File: src/rtl/acc.sv
`default_nettype none
// ============================================================================
//  Module      : acc
//  Description : Accumulator register for the BIP processor datapath.
//                Captures Entrada on a rising clk edge when WrAcc is high,
//                holds its value otherwise, and publishes Zero/Neg status
//                flags derived from the stored value. Clear is asynchronous.
//  Revision    : 1.0 - initial release
// ============================================================================
module acc #(
    parameter int WIDTH = 16
) (
    input  logic             clk,
    input  logic             Clear,
    input  logic [WIDTH-1:0] Entrada,
    input  logic             WrAcc,
    output logic [WIDTH-1:0] Salida,
    output logic             Zero,
    output logic             Neg
);

    // Stored accumulator value; the only state in this block.
    logic [WIDTH-1:0] r_acc;

    // Status flags decoded from the register alone, so they settle together
    // with Salida and never see Entrada directly.
    logic             w_zero;
    logic             w_neg;

    // Accumulator register: Clear wins over any load and acts without a clock
    // edge. Deassertion is expected to be synchronised upstream.
    always_ff @(posedge clk or posedge Clear) begin
        if (Clear) begin
            r_acc <= '0;
        end else if (WrAcc) begin
            r_acc <= Entrada;
        end
    end

    // Flag decode from the registered value.
    always_comb begin
        w_zero = (r_acc == '0);
        w_neg  = r_acc[WIDTH-1];
    end

    assign Salida = r_acc;
    assign Zero   = w_zero;
    assign Neg    = w_neg;

endmodule
`default_nettype wire

File: config.mk
export PLATFORM = asap7
export DESIGN_NAME = acc
export DESIGN_NICKNAME = d
export VERILOG_FILES = /design/src/rtl/acc.sv
export SDC_FILE = /design/constraint.sdc
export NUM_CORES = 1
export LEC_CHECK = 0
export ABC_AREA = 1
export BUFFER_PORTS_ARGS = -buffer_cell BUFx2_ASAP7_75t_R
export CAP_MARGIN = 40
export CORE_MARGIN = 3
export CORE_UTILIZATION = 43
export CORNER = TC
export CTS_CLUSTER_SIZE = 14
export DETAILED_ROUTE_END_ITERATION = 7
export GPL_ROUTABILITY_DRIVEN = 0
export PLACE_DENSITY = 0.86
export REMOVE_ABC_BUFFERS = 1
export SLEW_MARGIN = 5
export SYNTH_ARGS = -nofsm -noshare
export SYNTH_HDL_FRONTEND = slang
export SYNTH_SLANG_ARGS = --single-unit
File: constraint.sdc
# times in ps, capacitances in fF
create_clock -name clk -period 120 [get_ports clk]
set_input_delay 6 -clock clk [delete_from_list [all_inputs] [get_ports clk]]
set_output_delay 6 -clock clk [all_outputs]
set_load 2 [all_outputs]
==> flow_summary.json, run 1 <==
{
  "status": "finished with violations",
  "violations": "negative setup slack",
  "leakage_nw": 19.4,
  "n_antenna_cell": 0,
  "cp.required_ps": 114,
  "tightest_slew_ps": 49.6,
  "start_util_pct": 46.3,
  "worst_setup_path_start_kind": "flop",
  "arrival_ps": 209,
  "cts_tree": "done",
  "hold_violations": 0,
  "num_rows": 18,
  "holdWs_ps": 12.7,
  "fin_tns_setup_ps": -1588,
  "finClkSkew_ps": 0,
  "clk_path_buf_depth": 2,
  "grt_max_degree": 20,
  "vias_per_cell": 5.50,
  "drc": 0,
  "slew_violations": 0,
  "nets": 225,
  "largest_register_ffs": 16,
  "worstSkewPairLatency_ps": 43,
  "synth_top_cell_by_area": "DFFASRHQNx1",
  "cts-htree-levels": 1,
  "fmax_ghz": 4.66,
  "cts_root_buf": "BUFx2",
  "yosys_warnings": 1,
  "synth.distinct_cells": 9,
  "dpl.hpwl_um": 259,
  "dieArea_um2": 125,
  "crit_fanout": 2,
  "drive_gt1_share_pct": 69.6,
  "grt_pass1_wl_um": 653,
  "cts_inserted_buffers": 3,
  "synthCells": 85,
  "crit_path_top_delay_cell": "DFFASRHQNx1",
  "timing.final.crit_period_ps": 215,
  "setup_viol": 34,
  "wl_per_cell_um": 2.27,
  "wirelength_um": 544,
  "reg2reg_slack_ps": -47,
  "rsz0062_at_grt": "yes",
  "p_per_area_nw_per_um2": 18500,
  "layout_common_cells": "BUFx2 (55), BUFx6f (27), BUFx3 (26), DFFASRHQNx1 (16), TIEHIx1 (16)",
  "fin_crit_sh_pct": 179,
  "die_h_um": 11.2,
  "slew_headroom_pct": 84.5,
  "final_cell_area_um2": 23.8,
  "route.vias.total": 1321,
  "cp-end-kind": "output pin",
  "final_antenna_net_count": 0,
  "ys_ff_latch": 16,
  "cap_violations": 0,
  "max-vdd-ir-drop_mv": 10.1,
  "track_usage_pct": 4.20,
  "io_buffers": 36,
  "crit_chain": "NAND2x1 -> NOR2x1 -> NAND2x1 -> NOR2x1 -> BUFx3",
  "grt_pass1_vias": 1202,
  "pin_count": 37,
  "hold_path.class": "primary input to flop",
  "critPathBufInv": 1,
  "synth_area_um2": 11.5,
  "core_area_um2": 24.9,
  "synth-seq-area-share_pct": 52.5,
  "dieWidth_um": 11.2,
  "cpPeakStageDelay_ps": 71,
  "cts.clk_slew.worst_paths_ps": 29,
  "place_area_um2": 17.1,
  "path_class": "flop to output pin",
  "ys_top_cells_by_area": "DFFASRHQNx1 (53%), NOR2x1 (16%), AO21x2 (8.8%), NAND2x1 (7.6%), INVx1 (6.4%)",
  "gr-total-overflow": 0,
  "crit_family": "flip-flops",
  "final_common_cell": "BUFx2",
  "synthToLayoutAreaGrowth_pct": 106,
  "drt_iter0_drc": 75,
  "first_pass_iters": 2,
  "setup_ws_ps": -94.6,
  "syn_avg_cell_area_um2": 0.136,
  "clock-sinks": 16,
  "synth_top_area_share_pct": 52.5
}
==> cells in the mapped netlist, drive strengths merged <==
cell / count
NOR2: 21
INV: 17
AO21: 16
DFFASRHQN: 16
NAND2: 10
BUF: 4
TIEHI: 1
==> per-layer routing <==
layer,global-route usage [%],routed length (um),vias to the layer above,part of all wire [%]
M7,0,0,-,0
M6,0,0,0,0
M5,2.17,21,0,3.9
M4,1.93,73,23,13
M3,8.54,296,134,54
M2,7.84,153,693,28
M1,-,-,471,-
==> power by group <==
part	switching (W)	internal [W]
clock network	0.0000495	0.0000261
logic	0.0000886	0.000124
registers	0.0000126	0.000139
==> metrics by stage <==
stage	setup slack [ps]	utilization [%]	cells	power [W]
final	-94.6	95.3	240	0.000439
after global routing	-99.8	95.3	240	0.000450
after CTS	-83.1	89.8	235	0.000406
after detailed placement	-39.2	68.5	186	0.000270
after global placement	-33.5	68.5	186	0.000268
after floorplan	-18.2	-	96	0.000208
==> worst paths after layout <==
check	start	to	cells after the start
max reg2reg	Salida[15]$_DFFE_PP0P_	Salida[15]$_DFFE_PP0P_	4
min in group asynchronous	Clear	Salida[7]$_DFFE_PP0P_	5
max in group asynchronous	Clear	Salida[5]$_DFFE_PP0P_	5
min	Entrada[14]	Salida[14]$_DFFE_PP0P_	4
max	Salida[6]$_DFFE_PP0P_	Zero	5
min reg2reg	Salida[14]$_DFFE_PP0P_	Salida[14]$_DFFE_PP0P_	4
==> cells by family (layout without fill, tap and decap cells) <==
| logic type | count (synthesis) | after routing | synth area share, % |
|---|---|---|---|
| simple gates | 31 | 31 | 23.5 |
| buf+inv | 21 | 125 | 10.2 |
| compound gates | 16 | 16 | 13.4 |
| flops | 16 | 16 | 52.5 |
| other cells | 1 | 16 | 0.379 |
==> timing repair <==
item | 4_1_cts | 5_1_grt
endpoints found under the hold margin | 32 | 7
pin swaps | 7 | 0
resized for setup | 52 | 17
endpoints found under the setup margin | 34 | 34
hold buffers | 30 | 4
setup buffers | 16 | 1
==> cell type report <==
type	count	area, um^2
Multi-Input combinational cell	47	4.72
Inverter	17	0.991
Tie cell	16	0.700
Fill cell	53	1.18
Clock buffer	3	0.219
Sequential cell	16	6.07
Timing Repair Buffer	105	10.0
Tap cell	36	1.05
==> worst register-to-register path, stage by stage, from the launching register on <==
cell and delay, ps:
DFFASRHQNx1 73, BUFx3 30, BUFx3 20, NOR2x1 10, AO21x1 20
Note: power is estimated with default switching activity, not from simulation.
==> run 2, diff against run 1 <==
==> constraint.sdc (replaced) <==
# times in ps, capacitances in fF
create_clock -name clk -period 190 [get_ports clk]
set_input_delay 28.5 -clock clk [delete_from_list [all_inputs] [get_ports clk]]
set_output_delay 28.5 -clock clk [all_outputs]
set_load 2 [all_outputs]
==> flow_summary.json, run 2 (synthesized netlist as in run 1, its figures left out) <==
{
  "final_common_cell": "BUFx3",
  "wl_m2_um": 118,
  "cp.required_ps": 162,
  "largest_register_ffs": 16,
  "dr.max_layer_used": "M5",
  "cts.clk_slew.worst_paths_ps": 28,
  "fin_tns_setup_ps": -56.2,
  "cpPeakStageDelay_ps": 69,
  "route.vias.total": 1034,
  "cts-htree-levels": 1,
  "violations": "negative setup slack",
  "start_util_pct": 46.3,
  "cap_violations": 0,
  "slew_violations": 0,
  "core_area_um2": 24.9,
  "dieWidth_um": 11.2,
  "grt_pass1_wl_um": 494,
  "worstSkewPairLatency_ps": 42,
  "fillers": 90,
  "finClkSkew_ps": 0,
  "crit_chain": "NAND2x1 -> NOR2x1 -> NAND2x1 -> NOR2x1 -> BUFx3",
  "n_antenna_cell": 0,
  "vias_per_cell": 4.95,
  "cp-end-kind": "output pin",
  "status": "finished with violations",
  "max-vdd-ir-drop_mv": 6.33,
  "first_pass_iters": 2,
  "timing.final.crit_period_ps": 228,
  "wl_m3_um": 183,
  "dpl.hpwl_um": 248,
  "crit_path_top_delay_cell": "DFFASRHQNx1",
  "io_buffers": 36,
  "final_antenna_net_count": 0,
  "tightest_slew_ps": 135,
  "hold_violations": 0,
  "grt_max_degree": 33,
  "cts_tree": "done",
  "fin_crit_sh_pct": 120,
  "nets": 194,
  "grt_pass1_vias": 1015,
  "path_class": "flop to output pin",
  "setup_viol": 12,
  "synthToLayoutAreaGrowth_pct": 77.4,
  "worst_setup_path_start_kind": "flop",
  "track_usage_pct": 3.20,
  "leakage_nw": 15.9,
  "p_per_area_nw_per_um2": 12200,
  "finalPower_w": 0.000250,
  "drt_iter0_drc": 19,
  "fmax_ghz": 4.39,
  "slew_headroom_pct": 57.7,
  "clock-sinks": 16,
  "cts_inserted_buffers": 3,
  "arrival_ps": 199,
  "wl_m4_um": 48,
  "die_h_um": 11.2,
  "wirelength_um": 378,
  "dieArea_um2": 125,
  "wl_per_cell_um": 1.81,
  "num_rows": 18,
  "layout_common_cells": "BUFx3 (34), BUFx2 (25), NOR2x1 (21), BUFx6f (18)",
  "cts_root_buf": "BUFx2",
  "hold_path.class": "primary input to flop",
  "crit_fanout": 2,
  "drc": 0,
  "rsz0062_at_grt": "yes",
  "clk_path_buf_depth": 2,
  "setup_ws_ps": -37.6,
  "drive_gt1_share_pct": 59.5,
  "pin_count": 37,
  "gr-total-overflow": 0
}
run 2: cell types whose count changed in the layout (fill, tap and decap cells not counted):
cell | before | now
NOR2x2 | 8 | 0
BUFx3 | 26 | 34
BUFx2 | 55 | 25
BUFx6f | 27 | 18
NOR2x1 | 13 | 21
run 2: metrics by stage:
| stage | utilization [%] | cell area, um^2 | setup slack, ps | cells | hold WS (ps) |
|---|---|---|---|---|---|
| floorplan | - | 11.8 | 29.3 | 96 | 35.6 |
| global placement | 67.8 | 16.9 | 14.1 | 184 | 52.3 |
| detailed placement | 67.8 | 16.9 | 9.57 | 184 | 52.4 |
| CTS | 77.3 | 19.3 | -33.2 | 200 | 0.601 |
| global route | 82.2 | 20.5 | -45.0 | 209 | 1.81 |
| finish | 82.2 | 20.5 | -37.6 | 209 | 3.29 |
run 2: report_power, final:
part           switching, W  leakage (nW)  internal [W]
registers        0.00000688          2.78     0.0000877
logic             0.0000453          12.9     0.0000639
clock network     0.0000293         0.205     0.0000164
run 2: cell type report:
| cell class | instances | area, um^2 | share of cell area, % |
|---|---|---|---|
| Tie cell | 16 | 0.700 | 3.42 |
| Sequential cell | 16 | 6.07 | 29.6 |
| Tap cell | 36 | 1.05 | 5.12 |
| Multi-Input combinational cell | 47 | 4.26 | 20.8 |
| Timing Repair Buffer | 74 | 7.20 | 35.2 |
| Clock buffer | 3 | 0.219 | 1.07 |
| Inverter | 17 | 0.991 | 4.84 |
run 2: worst paths after layout:
kind	from	slack, ps	endpoint	depth (start not counted)
max	Salida[12]$_DFFE_PP0P_	-38	Zero	5
min	Entrada[10]	3	Salida[10]$_DFFE_PP0P_	2
max reg2reg	Salida[14]$_DFFE_PP0P_	19	Salida[14]$_DFFE_PP0P_	5
min reg2reg	Salida[2]$_DFFE_PP0P_	95	Salida[2]$_DFFE_PP0P_	3
max in group asynchronous	Clear	149	Salida[4]$_DFFE_PP0P_	2
min in group asynchronous	Clear	12	Salida[9]$_DFFE_PP0P_	2
run 2: what timing repair did:
| action | 4_1_cts | 5_1_grt |
|---|---|---|
| hold buffers | 0 | 4 |
| resized for setup | 43 | 9 |
| endpoints found under the setup margin | 17 | 18 |
| endpoints found under the hold margin | 0 | 4 |
| pin swaps | 5 | 7 |
| setup buffers | 15 | 10 |
run 2: critical path: cells and delay by family, from the launching register on:
| family | cells | cell delay, ps |
|---|---|---|
| buffers and inverters | 1 | 21 |
| and+or+nand+nor | 4 | 65 |
| DFF | 1 | 69 |
run 2: routing by layer:
metal  GRT usage (%)  vias to the layer above
M1                 -                      409
M2              5.29                      531
M3              6.14                       75
M4              1.99                       19
M5              2.40                        0
M6                 0                        0
M7                 0                        -
==> run 3, diff against run 2 <==
ABC_AREA = unset   (was 1)
CORE_MARGIN = unset   (was 3)
==> flow_summary.json, run 3 <==
{
  "syn_avg_cell_area_um2": 0.125,
  "synthCells": 91,
  "ys.flop_type": "DFFASRHQNx1",
  "ys_ff_latch": 16,
  "max-vdd-ir-drop_mv": 5.90,
  "cts_tree": "done",
  "leakage_nw": 11.3,
  "final_antenna_net_count": 0,
  "cts_root_buf": "BUFx2",
  "gr-total-overflow": 0,
  "cts.clk_slew.worst_paths_ps": 28,
  "core_area_um2": 24.7,
  "nets": 168,
  "async_flop_share_pct": 100,
  "synth_common_cells": "INVx1 (33), DFFASRHQNx1 (16), NAND2x1 (16), OA21x2 (16), BUFx2 (4)",
  "violations": "negative setup slack",
  "finClkSkew_ps": 0,
  "synth_top_cell_by_area": "DFFASRHQNx1",
  "cp.required_ps": 162,
  "synthToLayoutAreaGrowth_pct": 47.3,
  "ys_top_cells_by_area": "DFFASRHQNx1 (53%), OA21x2 (14%), INVx1 (13%), NAND2x1 (12%), AND4x1 (2.7%)",
  "first_pass_iters": 4,
  "drt_iter0_drc": 1,
  "n_antenna_cell": 0,
  "slew_violations": 0,
  "dr.max_layer_used": "M5",
  "clock-sinks": 16,
  "grt_pass1_vias": 932,
  "largest_register_ffs": 16,
  "p_per_area_nw_per_um2": 13500,
  "wl_m3_um": 100,
  "dieArea_um2": 51.1,
  "track_usage_pct": 5.93,
  "cp-end-kind": "output pin",
  "wl_per_cell_um": 1.15,
  "fin_crit_sh_pct": 133,
  "synth-seq-area-share_pct": 53.2,
  "cts-hold-fix-buffers": 0,
  "path_class": "flop to output pin",
  "synth.distinct_cells": 9,
  "r2r_cells": 4,
  "setup_viol": 1,
  "num_rows": 18,
  "clk_path_buf_depth": 2,
  "fillers": 133,
  "tightest_slew_ps": 126,
  "hold_path.class": "primary input to asynchronous set/reset pin",
  "hold_violations": 0,
  "dieWidth_um": 7.15,
  "dpl.cell_count": 175,
  "start_util_pct": 46.2,
  "synth_top_area_share_pct": 53.2,
  "yosys_warnings": 1,
  "cap_violations": 0,
  "cts_inserted_buffers": 3,
  "timing.final.crit_period_ps": 252,
  "yosysMostFrequentCell": "INVx1",
  "status": "finished with violations",
  "worst_setup_path_start_kind": "flop",
  "wl_m2_um": 66,
  "grt_max_degree": 33,
  "rsz0062_at_grt": "yes",
  "arrival_ps": 223,
  "pin_count": 37,
  "drc": 0,
  "final_cell_count_no_fill": 184,
  "vias_per_cell": 4.74,
  "cpPeakStageDelay_ps": 63,
  "layout_common_cells": "BUFx2 (35), INVx1 (30)",
  "dpl.hpwl_um": 170,
  "fmax_ghz": 3.97,
  "synth_area_um2": 11.4,
  "crit_path_top_delay_cell": "DFFASRHQNx1",
  "slew_headroom_pct": 60.5,
  "die_h_um": 7.15,
  "route.vias.total": 873,
  "holdWs_ps": 8.87,
  "drive_gt1_share_pct": 44.6,
  "final_common_cell": "BUFx2",
  "crit_chain": "AND4x1 -> AND5x1 -> AND3x2 -> BUFx6f",
  "wl_m4_um": 20,
  "wirelength_um": 212,
  "cts-htree-levels": 1,
  "grt_pass1_wl_um": 373,
  "crit_fanout": 2,
  "worstSkewPairLatency_ps": 43,
  "io_buffers": 36,
  "setup_ws_ps": -62.0
}
## run 3: final cells by class
class | count | area (um^2) | area share (%)
flip-flops and latches | 16 | 6.07 | 36.1
multi-input cells | 37 | 3.56 | 21.2
inverters | 33 | 1.53 | 9.11
well taps | 36 | 1.05 | 6.25
repair buffers | 42 | 3.50 | 20.8
tie cells | 16 | 0.700 | 4.17
clock buffers | 4 | 0.394 | 2.34
## run 3: where the power goes
part / leakage, nW / switching, W / total, W / internal [W]
Clock: 0.443 / 0.0000302 / 0.0000640 / 0.0000338
Combinational: 7.91 / 0.0000315 / 0.0000635 / 0.0000320
Sequential: 2.99 / 0.00000493 / 0.0000986 / 0.0000937
## run 3: logic make-up after synthesis
logic type,Yosys count,synth area share (%)
AOI/OAI and AO/OA,16,14.3
buffers and inverters,37,15.2
DFF,16,53.2
other,1,0.384
and+or+nand+nor,21,16.9
## run 3: per-stage QoR
stage / area [um^2] / utilization [%] / TNS, ps / power (W) / setup slack [ps]
floorplan: 11.8 / - / 0 / 0.000133 / 4.82
global placement: 15.6 / 63.2 / -14.7 / 0.000156 / -14.7
detailed placement: 15.6 / 63.2 / -17.4 / 0.000157 / -17.4
CTS: 16.3 / 66.3 / -62.1 / 0.000223 / -62.1
global route: 16.8 / 68.1 / -78.4 / 0.000235 / -68.8
finish: 16.8 / 68.1 / -62.0 / 0.000226 / -62.0
## run 3: per-layer routing
metal  vias up  track usage, %
M4          26            1.41
M7           -               0
M2         433            10.9
M5           0            5.92
M6           0               0
M1         358               -
M3          56            11.3
## run 3: worst paths after layout
| check | from | end | slack, ps |
|---|---|---|---|
| setup / recovery | Salida[6]$_DFFE_PP0P_ | Zero | -62 |
| hold / removal | Clear | Salida[13]$_DFFE_PP0P_ | 9 |
| setup reg to reg | Salida[7]$_DFFE_PP0P_ | Salida[7]$_DFFE_PP0P_ | 42 |
| hold reg to reg | Salida[10]$_DFFE_PP0P_ | Salida[10]$_DFFE_PP0P_ | 75 |
| max in group asynchronous | Clear | Salida[15]$_DFFE_PP0P_ | 154 |
| min in group clk | Entrada[6] | Salida[6]$_DFFE_PP0P_ | 10 |
## run 3: worst max-delay path: cells and delay by family, from the launching register on
family	cells	cell delay, ps
buffers and inverters	1	17
DFF	1	63
and+or+nand+nor	3	99
## run 3: repair_timing
item	4_1_cts	5_1_grt
setup buffers	3	3
setup endpoints to repair	1	4
gates resized for setup	7	7
pin swaps	2	1
